--- src/rtl/req_priority_encoder.sv ---
// Sticky request latch with one-at-a-time index serving over valid/ready.
// Define PRIO_ROUND_ROBIN_EN for rotating priority; default is fixed lowest-index priority.
module req_priority_encoder #(
  parameter int N = 8,
  localparam int IDX_W = (N > 1) ? $clog2(N) : 1
) (
  input  logic             clk,
  input  logic             rst_n,
  input  logic [N-1:0]     in_req,
  input  logic             clr,
  output logic [IDX_W-1:0] out_idx,
  output logic             out_valid,
  input  logic             out_ready,
  output logic [N-1:0]     pending,
  output logic             dup
);

  typedef enum logic [0:0] {IDLE = 1'b0, PRESENT = 1'b1} state_t;

  localparam logic [N-1:0] ONE_HOT0 = {{(N-1){1'b0}}, 1'b1};

  function automatic logic [IDX_W-1:0] select_lowest(input logic [N-1:0] v);
    logic [IDX_W-1:0] idx;
    logic             found;
    idx   = {IDX_W{1'b0}};
    found = 1'b0;
    for (int i = 0; i < N; i++) begin
      if (!found && v[i]) begin
        idx   = IDX_W'(i);
        found = 1'b1;
      end else begin
        found = found;
      end
    end
    return idx;
  endfunction

  state_t           state_r;
  logic [N-1:0]     pending_r;
  logic [IDX_W-1:0] out_idx_r;
  logic             out_valid_r;
  logic             dup_r;

  logic             hs_s;
  logic [N-1:0]     served_s;
  logic [N-1:0]     rem_s;
  logic [IDX_W-1:0] pick_idle_s;
  logic [IDX_W-1:0] pick_rem_s;

  // rem excludes same-cycle requests so a re-requested bit waits its turn.
  assign hs_s     = out_valid_r & out_ready;
  assign served_s = hs_s ? (ONE_HOT0 << out_idx_r) : {N{1'b0}};
  assign rem_s    = pending_r & ~served_s;

`ifdef PRIO_ROUND_ROBIN_EN
  function automatic logic [IDX_W-1:0] select_rr(input logic [N-1:0] v,
                                                 input logic [IDX_W-1:0] ptr);
    logic [IDX_W-1:0] idx;
    logic             found;
    int               j;
    idx   = {IDX_W{1'b0}};
    found = 1'b0;
    for (int i = 0; i < N; i++) begin
      j = (int'(ptr) + i) % N;
      if (!found && v[j]) begin
        idx   = IDX_W'(j);
        found = 1'b1;
      end else begin
        found = found;
      end
    end
    return idx;
  endfunction

  logic [IDX_W-1:0] rr_ptr_r;
  logic [IDX_W-1:0] next_ptr_s;

  // Back-to-back picks already search from the advanced pointer.
  assign next_ptr_s  = (out_idx_r == IDX_W'(N - 1)) ? {IDX_W{1'b0}} : out_idx_r + IDX_W'(1);
  assign pick_idle_s = select_rr(pending_r, rr_ptr_r);
  assign pick_rem_s  = select_rr(rem_s, next_ptr_s);

  // Rotation pointer advances past each accepted index; a flush leaves it alone.
  always_ff @(posedge clk or negedge rst_n) begin
    if (!rst_n) begin
      rr_ptr_r <= {IDX_W{1'b0}};
    end else if (!clr && hs_s) begin
      rr_ptr_r <= next_ptr_s;
    end else begin
      rr_ptr_r <= rr_ptr_r;
    end
  end
`else
  assign pick_idle_s = select_lowest(pending_r);
  assign pick_rem_s  = select_lowest(rem_s);
`endif

  // Pending latch, duplicate detection and the IDLE/PRESENT offer state machine.
  always_ff @(posedge clk or negedge rst_n) begin
    if (!rst_n) begin
      state_r     <= IDLE;
      pending_r   <= {N{1'b0}};
      out_idx_r   <= {IDX_W{1'b0}};
      out_valid_r <= 1'b0;
      dup_r       <= 1'b0;
    end else if (clr) begin
      state_r     <= IDLE;
      pending_r   <= {N{1'b0}};
      out_valid_r <= 1'b0;
      dup_r       <= 1'b0;
    end else begin
      pending_r <= rem_s | in_req;
      dup_r     <= |(in_req & rem_s);
      case (state_r)
        IDLE: begin
          if (pending_r != {N{1'b0}}) begin
            out_idx_r   <= pick_idle_s;
            out_valid_r <= 1'b1;
            state_r     <= PRESENT;
          end else begin
            out_valid_r <= 1'b0;
          end
        end
        PRESENT: begin
          if (hs_s) begin
            if (rem_s != {N{1'b0}}) begin
              out_idx_r <= pick_rem_s;
            end else begin
              out_valid_r <= 1'b0;
              state_r     <= IDLE;
            end
          end else begin
            out_idx_r <= out_idx_r;
          end
        end
        default: begin
          out_valid_r <= 1'b0;
          state_r     <= IDLE;
        end
      endcase
    end
  end

  assign out_idx   = out_idx_r;
  assign out_valid = out_valid_r;
  assign pending   = pending_r;
  assign dup       = dup_r;

endmodule

--- config.mk ---
export PLATFORM = asap7
export DESIGN_NAME = req_priority_encoder
export DESIGN_NICKNAME = d
export VERILOG_FILES = /design/src/rtl/req_priority_encoder.sv
export SDC_FILE = /design/constraint.sdc
export NUM_CORES = 1
export LEC_CHECK = 0
export BUFFER_PORTS_ARGS = -buffer_cell BUFx2_ASAP7_75t_R
export CORE_ASPECT_RATIO = 1.5
export CORE_UTILIZATION = 35
export CORNER = TC
export CTS_BUF_LIST = BUFx4_ASAP7_75t_R BUFx8_ASAP7_75t_R BUFx16f_ASAP7_75t_R
export CTS_CLUSTER_DIAMETER = 15
export CTS_CLUSTER_SIZE = 16
export DETAILED_ROUTE_END_ITERATION = 16
export PLACE_DENSITY_LB_ADDON = 0.1
export SLEW_MARGIN = 20
export SYNTH_ARGS = -nofsm -noshare
export SYNTH_HDL_FRONTEND = slang
export SYNTH_SLANG_ARGS = --single-unit
--- constraint.sdc ---
# times in ps, capacitances in fF
create_clock -name clk -period 380 [get_ports clk]
set_input_delay 57 -clock clk [delete_from_list [all_inputs] [get_ports clk]]
set_output_delay 57 -clock clk [all_outputs]
set_load 5 [all_outputs]
# After elaboration in Yosys (flattened, before gate mapping)
# Cells that the tools add are included.
# totals
reg_bits	14
out_inout_bits	13
# classes
n_eq_ne	5
n_shift	1
muxes	44
bitwise_logic	7
n_reduce_logical	33
# ops
operator	n
two-way mux 3 bit	14
two-way mux 1 bit	24
bitwise AND 8 bit	2
two-way mux 8 bit	2
nonzero test 8 bit	2
logical AND 1 bit	14
logical NOT 1 bit	14
NOT 8 bit	1
bitwise OR 8 bit	1
OR reduction 8 bit	1
left shift 1 x 3 -> 8 bit, first input constant	1
one-hot mux 3 bit (2 select lines)	1
!= test 2 x 1 -> 1 bit, second input constant	2
one-hot mux 1 bit (2 select lines)	2
AND reduction 4 bit	1
!= test 3 x 2 -> 1 bit, second input constant	1
!= test 3 bit, second input constant	1
two-way mux 2 bit	1
!= test 2 bit, second input constant	1
NOT 1 bit	2
AND reduction 2 bit	1
bitwise AND 1 bit	1

# Depth between registers and ports, before layout
# Gate-level depths: netlist of run 1.
# depth
ltp_word	29
ltp_mapped	7
mapped_depth_nobuf	6

# Worst setup path before layout of run 1
# Ideal clock, no wire load.
# synth_timing
path_type	register -> register
startpoint	register out_idx_r[0], in the netlist out_idx[0]
endpoint	register out_idx_r[0], in the netlist out_idx[0]
setup_ps	19.2
arrival_time_ps	309.7
t_required_ps	360.8
slack_ps	51.1
path_stages_with_launch	8
period_less_slack_ps	328.9
path_cell_list	DFFASRHQNx1 -> INVx4 -> OR5x1 -> AO22x2 -> OR5x1 -> BUFx6f -> AOI21x1 -> OA31x2
# synth_via
elab_chain_len	29
word_cells_on_any_way	38
classes_between	eq/ne: 1; shift: 1; mux: 18; bitwise: 2; reduce/logical: 16
# synth_lines
item	line_no	source
start: declaration	40	logic [IDX_W-1:0] out_idx_r;
start signal: assignment	103	out_idx_r <= {IDX_W{1'b0}};
start signal: assignment	117	out_idx_r <= pick_idle_s;
start signal: assignment	127	out_idx_r <= pick_rem_s;
left shift 1 x 3 -> 8 bit *	52	assign served_s = hs_s ? (ONE_HOT0 << out_idx_r) : {N{1'b0}};
two-way mux 8 bit *	52	
NOT 8 bit *	53	assign rem_s = pending_r & ~served_s;
bitwise AND 8 bit *	53	
two-way mux 1 bit	28	if (!found && v[i]) begin
logical NOT 1 bit	28	
logical AND 1 bit	28	
two-way mux 1 bit	28	
[... 13 more ...]	n/a	
logical AND 1 bit	28	
two-way mux 1 bit	28	
logical NOT 1 bit	28	
logical AND 1 bit	28	
two-way mux 3 bit	28	
two-way mux 3 bit	126	if (rem_s != {N{1'b0}}) begin
two-way mux 3 bit	125	if (hs_s) begin
one-hot mux 3 bit (2 select lines)	114	case (state_r)
# Mark *: on every way between the ends. The rest lies on a longest branch, timed or not. The select of a mux whose other input is x is not followed.
# A chain may end at the register's enable or synchronous reset.

# Final worst setup path of run 1
# Same ends and word-level chain as after synthesis.

==> results_dict.tcl, run 1 <==
set metrics [dict create \
    run_status "complete, no violations" \
    syn_area_um2 14.8 \
    startpoint "out_idx[0]" \
    timing.critical_path.to_type "flip-flop" \
    maxClockFrequency_ghz 2.93 \
    postSynthCellCount 108 \
    yosys-top-cells-area "DFFASRHQNx1_ASAP7_75t_R, OA21x2_ASAP7_75t_R, AO211x2_ASAP7_75t_R, AO21x1_ASAP7_75t_R, NOR2x1_ASAP7_75t_R" \
    htree_num_levels 1 \
    num_vias 1182 \
    grt_pass1_wl_um 573 \
    start_of_the_worst_register_to_register_path "out_idx[0]" \
    timing.critical_path.from_type "flip-flop" \
    detail_routed_net_length_per_standard_cell_um 1.76 \
    path_cells "INVx4 > OR5x1 > AO22x2 > OR5x1 > AOI21x1 > OA31x2" \
    post-place-cells 201 \
    cp_arrival_ps 376 \
    cap_violations 0 \
    rows 29 \
    postLayoutCoreUtil 0.465 \
    fraction_of_registers_with_async_set_reset 1.00 \
    cts_tree "built" \
    grt_resource_usage_total 0.0654 \
    finalHoldViolCount 0 \
    final_layout_net_count 160 \
    synthSimpleGateAreaFrac 0.232 \
    synth_top_cell_area_share 0.358 \
    crit_required_ps 415 \
    cpPeakStageDelay_ps 80 \
    total_global_routing_overflow 0 \
    non_filler_instance_count_after_layout 205 \
    hold_buf_count_cts 0 \
    die_x_um 7.31 \
    yosys_warnings 1 \
    buf_inv_on_cp 1 \
    slew_headroom 0.731 \
    fin_worst_skew_ps 2.76 \
    fillers 243 \
    crit_path_end "out_idx[0]" \
    worst_setup_hold_path_clk_slew_ps 19 \
    worst_hold_path_type "primary input to asynchronous set/reset pin" \
    drt-initial-drc-count 9 \
    setup_viol 0 \
    die_area_um2 72.9 \
    tns_ps 0 \
    initial_utilization 0.361 \
    final-seq-area_um2 5.31 \
    root_buffer "BUFx4_ASAP7_75t_R" \
    cellPowerDensity_nw_per_um2 8370 \
    total_leakage_power_nw 11.2 \
    syn_avg_cell_area_um2 0.137 \
    yosysSeqAreaShare 0.358 \
    reg2reg_to "out_idx[0]" \
    final-max-slew-violation-count 0 \
    path_delay_family "simple AND/OR/NAND/NOR gates" \
    rsz_0062_raised_after_global_routing "no" \
    worst-setup-path-type "flip-flop to flip-flop" \
    post_cts_resized 0 \
    avgViaCountPerCell 5.77 \
    cts-buffers-inserted 3 \
    route.antenna.remaining_nets 0 \
    worst-path-max-fanout 6 \
    area_delta_synth_final_pct 28.8 \
    timing_worst_slew_pin_value_ps 86.1 \
    clock_latency_ps 50 \
    synth_adder_area_share 0 \
    post-cts-setup-buffer-count 0 \
    synthMostInstantiatedCell "DFFASRHQNx1_ASAP7_75t_R" \
    total_routed_wirelength_um 360 \
    most_common_library_cells_after_synthesis "DFFASRHQNx1_ASAP7_75t_R, INVx1_ASAP7_75t_R, OA21x2_ASAP7_75t_R" \
    vdd_drop_max_uv 3360 \
    r2r.worst_path.cells 6 \
    synth_comb_area_leader "compound AO/OA/AOI/OAI gates" \
    layout-drive-gt1-share 0.429 \
    number_of_sinks_on_the_clock_net 14 \
    detail_route.drc_violations 0 \
    detailedRoute.firstPassIterationCount 2 \
    crit_path_depth 6 \
    synth_flop_cell "DFFASRHQNx1_ASAP7_75t_R" \
    final.period_utilization 0.898 \
    die_h_um 9.97 \
    regToRegSetupSlack_ps 39 \
    io_buffers 24 \
    layout_min_cycle_time_ps 341 \
    count_of_inserted_antenna_diode_cells 0 \
    synth.lib_cells_used.distinct 31 \
    synth_compound_gate_area_share 0.328 \
    synth_seq_cells 14 \
    grt_pass1_vias 1192 \
    clock_tree.buffer_depth 2 \
    synth_xor_area_frac 0 \
    i_o_pins 25 \
    worst_path_max_delay_cell "DFFASRHQNx1_ASAP7_75t_R" \
    core-area_um2 41.0 \
    crit_top_cell "OR5x1_ASAP7_75t_R" \
    gp_congestion 0.515 \
    hpwlAfterDp_um 305 \
    pin_count_of_the_biggest_net_entering_global_routing 15 \
    yosysTopAreaCell "DFFASRHQNx1_ASAP7_75t_R" \
    multi_input_comb_area_um2 8.30 \
]
[cells by family (layout without fill, tap and decap cells)]
kind of cell           after synthesis  count (layout)
AOI/OAI and AO/OA                   37              37
and+or+nand+nor                     35              35
buffers and inverters               21              47
DFF                                 14              14
other                                1              14
[power by group]
part           internal [W]  switching, W
clock network     0.0000230     0.0000143
logic             0.0000292     0.0000390
registers         0.0000433     0.0000109
[area by class of cell]
| type | count | share of cell area |
|---|---|---|
| multi-input combinational | 72 | 0.435 |
| sequential | 14 | 0.278 |
| timing repair buffer | 24 | 0.0917 |
| tap | 58 | 0.0886 |
| inverter | 19 | 0.0497 |
| tie | 14 | 0.0321 |
| clock buffer | 4 | 0.0252 |
[metrics by stage]
stage                     hold slack (ps)  instance area, um^2  worst slack [ps]  total power (W)
final                                9.37                 19.1              38.8         0.000160
after global routing                 10.7                 19.1              29.5         0.000165
after CTS                            9.89                 19.1              38.4         0.000161
after detailed placement             65.7                 18.6              37.2         0.000123
after global placement               65.5                 18.6              42.7         0.000123
after floorplan                      35.8                 15.4              51.1         0.000107
[metal layers]
| metal | track usage | vias to the layer above | routed length [um] |
|---|---|---|---|
| M1 | - | 459 | - |
| M3 | 0.151 | 55 | 204 |
| M5 | 0.0217 | 0 | 9 |
| M4 | 0.0243 | 10 | 30 |
| M6 | 0 | 0 | 0 |
| M2 | 0.117 | 658 | 115 |
| M7 | 0 | - | 0 |
[flip-flops by register name, summed over array words and instances (netlist names)]
signal / count
out_valid: 1
dup: 1
out_idx: 3
state_r: 1
pending: 8
[cells in the final DEF, fill, tap and decap left out, drive strengths merged]
master     synthesis  final
AOI21              3      3
AND3               5      5
TIEHI              1     14
INV               19     19
AND4               6      6
BUF                2     28
OA211              2      2
NAND2              4      4
AO211              3      3
NOR2               7      7
OR3                1      1
AO221              2      2
AO22               3      3
OR5                5      5
OA31               2      2
OAI22              1      1
NOR3               1      1
AO31               1      1
AOI211             1      1
DFFASRHQN         14     14
OR2                2      2
AO32               3      3
OA21               9      9
AO21               7      7
AND2               4      4
[worst min-delay path by stage]
stage | from | end | slack, ps | depth (start not counted)
floorplan | rst_n | dup | 36 | 0
global placement | rst_n | state_r | 66 | 1
detailed placement | rst_n | state_r | 66 | 1
CTS | rst_n | out_idx[0] | 10 | 1
global route | rst_n | pending[5] | 11 | 1
finish | rst_n | out_idx[2] | 9 | 1
[worst reg2reg max path, stage by stage, from the launching register on]
cell and delay (ps):
DFFASRHQNx1_ASAP7_75t_R 80, INVx4_ASAP7_75t_R 17, OR5x1_ASAP7_75t_R 59, AO22x2_ASAP7_75t_R 37
OR5x1_ASAP7_75t_R 68, AOI21x1_ASAP7_75t_R 27, OA31x2_ASAP7_75t_R 38
(Power assumes the default switching activity.)
==> run 2, diff against run 1 <==
--- a/config.mk
+++ b/config.mk
@@ -9,7 +9,6 @@
 export CORE_ASPECT_RATIO = 1.5
 export CORE_UTILIZATION = 35
 export CORNER = TC
-export CTS_BUF_LIST = BUFx4_ASAP7_75t_R BUFx8_ASAP7_75t_R BUFx16f_ASAP7_75t_R
 export CTS_CLUSTER_DIAMETER = 15
 export CTS_CLUSTER_SIZE = 16
 export DETAILED_ROUTE_END_ITERATION = 16
==> results_dict.tcl, run 2 (synthesis gave the netlist of run 1 again) <==
set metrics [dict create \
    initial_utilization 0.361 \
    postPlaceCellArea_um2 18.6 \
    total_global_routing_overflow 0 \
    internal_power_w 0.0000893 \
    drt-initial-drc-count 23 \
    cts_tree "built" \
    crit_required_ps 410 \
    route.antenna.remaining_nets 0 \
    timing.critical_path.from_type "flip-flop" \
    root_buffer "BUFx2_ASAP7_75t_R" \
    avgViaCountPerCell 5.77 \
    timing.critical_path.to_type "flip-flop" \
    rows 29 \
    number_of_sinks_on_the_clock_net 14 \
    timing_worst_slew_pin_value_ps 87.4 \
    tns_ps 0 \
    cpPeakStageDelay_ps 83 \
    cap_violations 0 \
    detail_routed_net_length_per_standard_cell_um 1.76 \
    worst_path_max_delay_cell "DFFASRHQNx1_ASAP7_75t_R" \
    detail_route.drc_violations 0 \
    worst-setup-path-type "flip-flop to flip-flop" \
    die_x_um 7.31 \
    fin_worst_skew_ps 3.71 \
    area_delta_synth_final_pct 28.3 \
    cellPowerDensity_nw_per_um2 8090 \
    finalHoldViolCount 0 \
    worst-path-max-fanout 6 \
    grt_resource_usage_total 0.0644 \
    postLayoutCellArea_um2 19.0 \
    die_h_um 9.97 \
    swShare 0.419 \
    final.period_utilization 0.900 \
    post_cts_resized 0 \
    gp_congestion 0.515 \
    layout_min_cycle_time_ps 342 \
    count_of_inserted_antenna_diode_cells 0 \
    largest_register_ffs 8 \
    num_vias 1182 \
    final_cell_mix "BUFx2_ASAP7_75t_R, DFFASRHQNx1_ASAP7_75t_R, TIEHIx1_ASAP7_75t_R, INVx1_ASAP7_75t_R, OA21x2_ASAP7_75t_R" \
    path_delay_family "simple AND/OR/NAND/NOR gates" \
    layout_commonest_cell "BUFx2_ASAP7_75t_R" \
    detailedRoute.firstPassIterationCount 2 \
    worst_hold_path_type "primary input to asynchronous set/reset pin" \
    total_routed_wirelength_um 360 \
    vdd_drop_max_uv 3080 \
    die_area_um2 72.9 \
    maxClockFrequency_ghz 2.92 \
    post-cts-setup-buffer-count 0 \
    p_switching_w 0.0000643 \
    final_layout_net_count 160 \
    hold_buf_count_cts 0 \
    htree_num_levels 1 \
    fillers 244 \
    cts-buffers-inserted 3 \
    setup_viol 0 \
    pin_count_of_the_biggest_net_entering_global_routing 15 \
    power.share.clock 0.204 \
    run_status "complete, no violations" \
    buf_inv_on_cp 1 \
    hpwlAfterDp_um 305 \
    core-area_um2 41.0 \
    cp_arrival_ps 372 \
    final-max-slew-violation-count 0 \
    top_signal_layer_used "M5" \
    totalPowerFinal_w 0.000154 \
    crit_top_cell "OR5x1_ASAP7_75t_R" \
    non_filler_instance_count_after_layout 205 \
    layout-drive-gt1-share 0.429 \
    wl_m2_um 114 \
    path_cells "INVx4 > OR5x1 > AO22x2 > OR5x1 > AOI21x1 > OA31x2" \
    combPwrFrac 0.444 \
    worst_setup_hold_path_clk_slew_ps 28 \
    rsz_0062_raised_after_global_routing "no" \
    grt_pass1_wl_um 569 \
    post-place-cells 201 \
    grt_pass1_vias 1188 \
    m3WireLength_um 203 \
    io_buffers 24 \
    slew_headroom 0.727 \
    clock_latency_ps 43 \
    i_o_pins 25 \
    power_frac_seq 0.352 \
    clock_tree.buffer_depth 2 \
    total_leakage_power_nw 11.1 \
    dr_wl_m4_um 34 \
]
run 2: cell types whose count changed in the layout (fill, tap and decap cells not counted):
cell               delta
BUFx4_ASAP7_75t_R     -3
BUFx2_ASAP7_75t_R     +3
run 2: metal layers:
| metal | track usage | vias up |
|---|---|---|
| M1 | - | 459 |
| M2 | 0.115 | 652 |
| M3 | 0.151 | 61 |
| M4 | 0.0243 | 10 |
| M5 | 0.0183 | 0 |
| M6 | 0 | 0 |
| M7 | 0 | - |
run 2: worst register-to-register path, stage delays in order (launching register included):
cell	delay [ps]
DFFASRHQNx1_ASAP7_75t_R	83
INVx4_ASAP7_75t_R	17
OR5x1_ASAP7_75t_R	59
AO22x2_ASAP7_75t_R	37
OR5x1_ASAP7_75t_R	68
AOI21x1_ASAP7_75t_R	27
OA31x2_ASAP7_75t_R	38
run 2: path summary, 6_finish.rpt:
path | startpoint | end | slack (ps) | depth (start not counted)
min in group clk | clr | pending[2] | 26 | 2
setup reg to reg | out_idx[0] | out_idx[0] | 38 | 6
setup / recovery | out_idx[0] | out_idx[0] | 38 | 6
max in group asynchronous | rst_n | pending[6] | 348 | 1
hold reg to reg | pending[2] | pending[2] | 93 | 3
hold / removal | rst_n | out_idx[2] | 14 | 1
run 2: area by class of cell:
cell class,instances,area (um^2),share of cell area
Clock buffer,4,0.394,0.0207
Tap cell,58,1.69,0.0890
Inverter,19,0.948,0.0499
Sequential cell,14,5.31,0.279
Tie cell,14,0.612,0.0322
Timing Repair Buffer,24,1.75,0.0921
Multi-Input combinational cell,72,8.30,0.437
run 2: power by group through the flow:
stage          combinational [W]  sequential, W  clock (W)
2_1_floorplan          0.0000538      0.0000531          0
3_3_place_gp           0.0000681      0.0000550          0
3_5_place_dp           0.0000683      0.0000552          0
4_1_cts                0.0000685      0.0000540  0.0000319
5_1_grt                0.0000712      0.0000545  0.0000333
6_report               0.0000683      0.0000540  0.0000313
run 2: stage by stage:
stage / setup slack, ps / hold slack [ps] / util
after CTS: 37.5 / 14.3 / 0.463
final: 38.0 / 13.9 / 0.463
after floorplan: 51.1 / 35.8 / -
after global placement: 42.7 / 65.5 / 0.454
after global routing: 28.4 / 14.0 / 0.463
after detailed placement: 37.2 / 65.7 / 0.454
==> run 3, diff against run 2 <==
--- a/config.mk
+++ b/config.mk
@@ -5,6 +5,7 @@
 export SDC_FILE = /design/constraint.sdc
 export NUM_CORES = 1
 export LEC_CHECK = 0
+export ABC_AREA = 1
 export BUFFER_PORTS_ARGS = -buffer_cell BUFx2_ASAP7_75t_R
 export CORE_ASPECT_RATIO = 1.5
 export CORE_UTILIZATION = 35
==> results_dict.tcl, run 3 <==
set metrics [dict create \
    run_status "complete, no violations" \
    m3_global_route_usage 0.142 \
    r2r.worst_path.cells 9 \
    timing.critical_path.from_type "flip-flop" \
    area_delta_synth_final_pct 26.0 \
    synthMostInstantiatedCell "INVx1_ASAP7_75t_R" \
    cp_arrival_ps 318 \
    postLayoutCoreUtil 0.452 \
    route.antenna.remaining_nets 0 \
    synth_top_cell_area_share 0.318 \
    worst-setup-path-type "flip-flop to flip-flop" \
    layout_commonest_cell "BUFx2_ASAP7_75t_R" \
    initial_utilization 0.358 \
    avgViaCountPerCell 5.21 \
    layout-drive-gt1-share 0.390 \
    drt-initial-drc-count 2 \
    reg2reg_to "out_idx[2]" \
    yosysSeqAreaShare 0.318 \
    yosys_warnings 1 \
    detailedRoute.firstPassIterationCount 4 \
    vdd_drop_max_uv 2950 \
    hold_buf_count_cts 0 \
    final_layout_net_count 186 \
    gp_congestion 0.516 \
    fraction_of_registers_with_async_set_reset 1.00 \
    detail_route.drc_violations 0 \
    num_vias 1219 \
    syn_avg_cell_area_um2 0.126 \
    post-cts-setup-buffer-count 0 \
    detail_routed_net_length_per_standard_cell_um 1.52 \
    rsz_0062_raised_after_global_routing "no" \
    clock_tree.buffer_depth 2 \
    setup_viol 0 \
    cts_tree "built" \
    slew_headroom 0.768 \
    largest_register_ffs 8 \
    worst_hold_path_type "primary input to asynchronous set/reset pin" \
    clock_latency_ps 42 \
    timing.critical_path.to_type "flip-flop" \
    cellPowerDensity_nw_per_um2 7540 \
    layout_min_cycle_time_ps 291 \
    total_global_routing_overflow 0 \
    htree_num_levels 1 \
    total_leakage_power_nw 12.9 \
    core-area_um2 46.6 \
    final-max-slew-violation-count 0 \
    hpwlAfterDp_um 320 \
    crit_required_ps 407 \
    yosys-top-cells-area "DFFASRHQNx1_ASAP7_75t_R, OAI21x1_ASAP7_75t_R, NAND2x1_ASAP7_75t_R, OA21x2_ASAP7_75t_R, AOI21x1_ASAP7_75t_R" \
    total_routed_wirelength_um 355 \
    fin_worst_skew_ps 2.61 \
    regToRegSetupSlack_ps 89 \
    fillers 272 \
    die_x_um 7.64 \
    fin_ws_ps 89.0 \
    io_buffers 24 \
    grtUsagem2 0.0989 \
    finalHoldViolCount 0 \
    timing_worst_slew_pin_value_ps 74.2 \
    yosysTopAreaCell "DFFASRHQNx1_ASAP7_75t_R" \
    cts-buffers-inserted 3 \
    cap_violations 0 \
    number_of_sinks_on_the_clock_net 14 \
    i_o_pins 25 \
    grt_resource_usage_total 0.0590 \
    post_cts_resized 0 \
    final.period_utilization 0.766 \
    postSynthCellCount 132 \
    die_area_um2 79.8 \
    final-seq-area_um2 5.31 \
    tns_ps 0 \
    start_of_the_worst_register_to_register_path "out_idx[1]" \
    worst_setup_hold_path_clk_slew_ps 25 \
    grt_pass1_vias 1265 \
    die_h_um 10.5 \
    grt_pass1_wl_um 583 \
    syn_area_um2 16.7 \
    multi_input_comb_area_um2 9.72 \
    gr-usage-m4 0.0206 \
    pin_count_of_the_biggest_net_entering_global_routing 15 \
    pre_cts_ws_ps 85.9 \
    fin_worst_hold_slack_ps 13.9 \
    grt-busiest-layer "M3" \
    synth.lib_cells_used.distinct 25 \
    count_of_inserted_antenna_diode_cells 0 \
    synth_seq_cells 14 \
    rows 31 \
    totalPowerFinal_w 0.000158 \
    root_buffer "BUFx2_ASAP7_75t_R" \
    synth_flop_cell "DFFASRHQNx1_ASAP7_75t_R" \
    final_cell_mix "BUFx2_ASAP7_75t_R, INVx1_ASAP7_75t_R, NAND2x1_ASAP7_75t_R, OAI21x1_ASAP7_75t_R" \
    worst-path-max-fanout 4 \
    most_common_library_cells_after_synthesis "INVx1_ASAP7_75t_R, NAND2x1_ASAP7_75t_R, OAI21x1_ASAP7_75t_R" \
    maxClockFrequency_ghz 3.44 \
]
run 3: cell types whose count changed after synthesis, sizes merged, moves of 4 or more:
| cell | previous run | this run |
|---|---|---|
| NAND2 | 4 | 20 |
| OAI21 | 0 | 15 |
| INV | 19 | 30 |
| AND4 | 6 | 1 |
| AO21 | 7 | 2 |
| AOI21 | 3 | 8 |
| OR5 | 5 | 0 |
| OA21 | 9 | 13 |
run 3: worst max path at each step:
stage / start / endpoint / slack, ps / cells after the start
3_3_place_gp: out_idx[1] / out_idx[2] / 87 / 9
6_report: out_idx[1] / out_idx[2] / 89 / 9
4_1_cts: out_idx[1] / out_idx[2] / 90 / 9
5_1_grt: out_idx[1] / out_idx[2] / 78 / 10
3_5_place_dp: out_idx[1] / out_idx[2] / 86 / 9
2_1_floorplan: out_idx[1] / out_idx[1] / 97 / 10
run 3: layout make-up:
| class | instances | share of cell area |
|---|---|---|
| Tie cell | 14 | 0.0291 |
| Timing Repair Buffer | 24 | 0.0832 |
| Tap cell | 62 | 0.0860 |
| Clock buffer | 3 | 0.0104 |
| Sequential cell | 14 | 0.252 |
| Multi-Input combinational cell | 87 | 0.463 |
| Inverter | 30 | 0.0763 |
run 3: kinds of logic after synthesis:
kind of cell,count (synthesis),share of synthesized area
other,1,0.00262
AOI/OAI and AO/OA,42,0.288
buffers and inverters,30,0.0962
and+or+nand+nor,45,0.295
DFF,14,0.318
run 3: worst max-delay path, cell delays in order (launching register included):
cell                     delay [ps]
DFFASRHQNx1_ASAP7_75t_R          91
NOR2x1_ASAP7_75t_R               30
INVx2_ASAP7_75t_R                17
OAI21x1_ASAP7_75t_R              28
NAND2x2_ASAP7_75t_R              16
NOR2x2_ASAP7_75t_R               20
NAND2x2_ASAP7_75t_R              13
AOI21x1_ASAP7_75t_R              28
NAND2x1_ASAP7_75t_R              18
OAI21x1_ASAP7_75t_R              10
run 3: report_power, final:
part	leakage, nW	internal [W]	switching, W
Clock	0.205	0.00000820	0.0000137
Sequential	2.36	0.0000415	0.0000108
Combinational	10.4	0.0000288	0.0000555
run 3: layer usage:
metal / wire, um / share of wire / vias to the layer above
M1: - / - / 486
M2: 100 / 0.28 / 659
M3: 211 / 0.59 / 58
M4: 29 / 0.082 / 16
M5: 13 / 0.037 / 0
M6: 0 / 0 / 0
M7: 0 / 0 / -
run 3: stage by stage:
step / instances / cell area, um^2
after global routing: 234 / 21.0
after detailed placement: 231 / 20.8
final: 234 / 21.0
after global placement: 231 / 20.8
after CTS: 234 / 21.0
after floorplan: 145 / 17.2
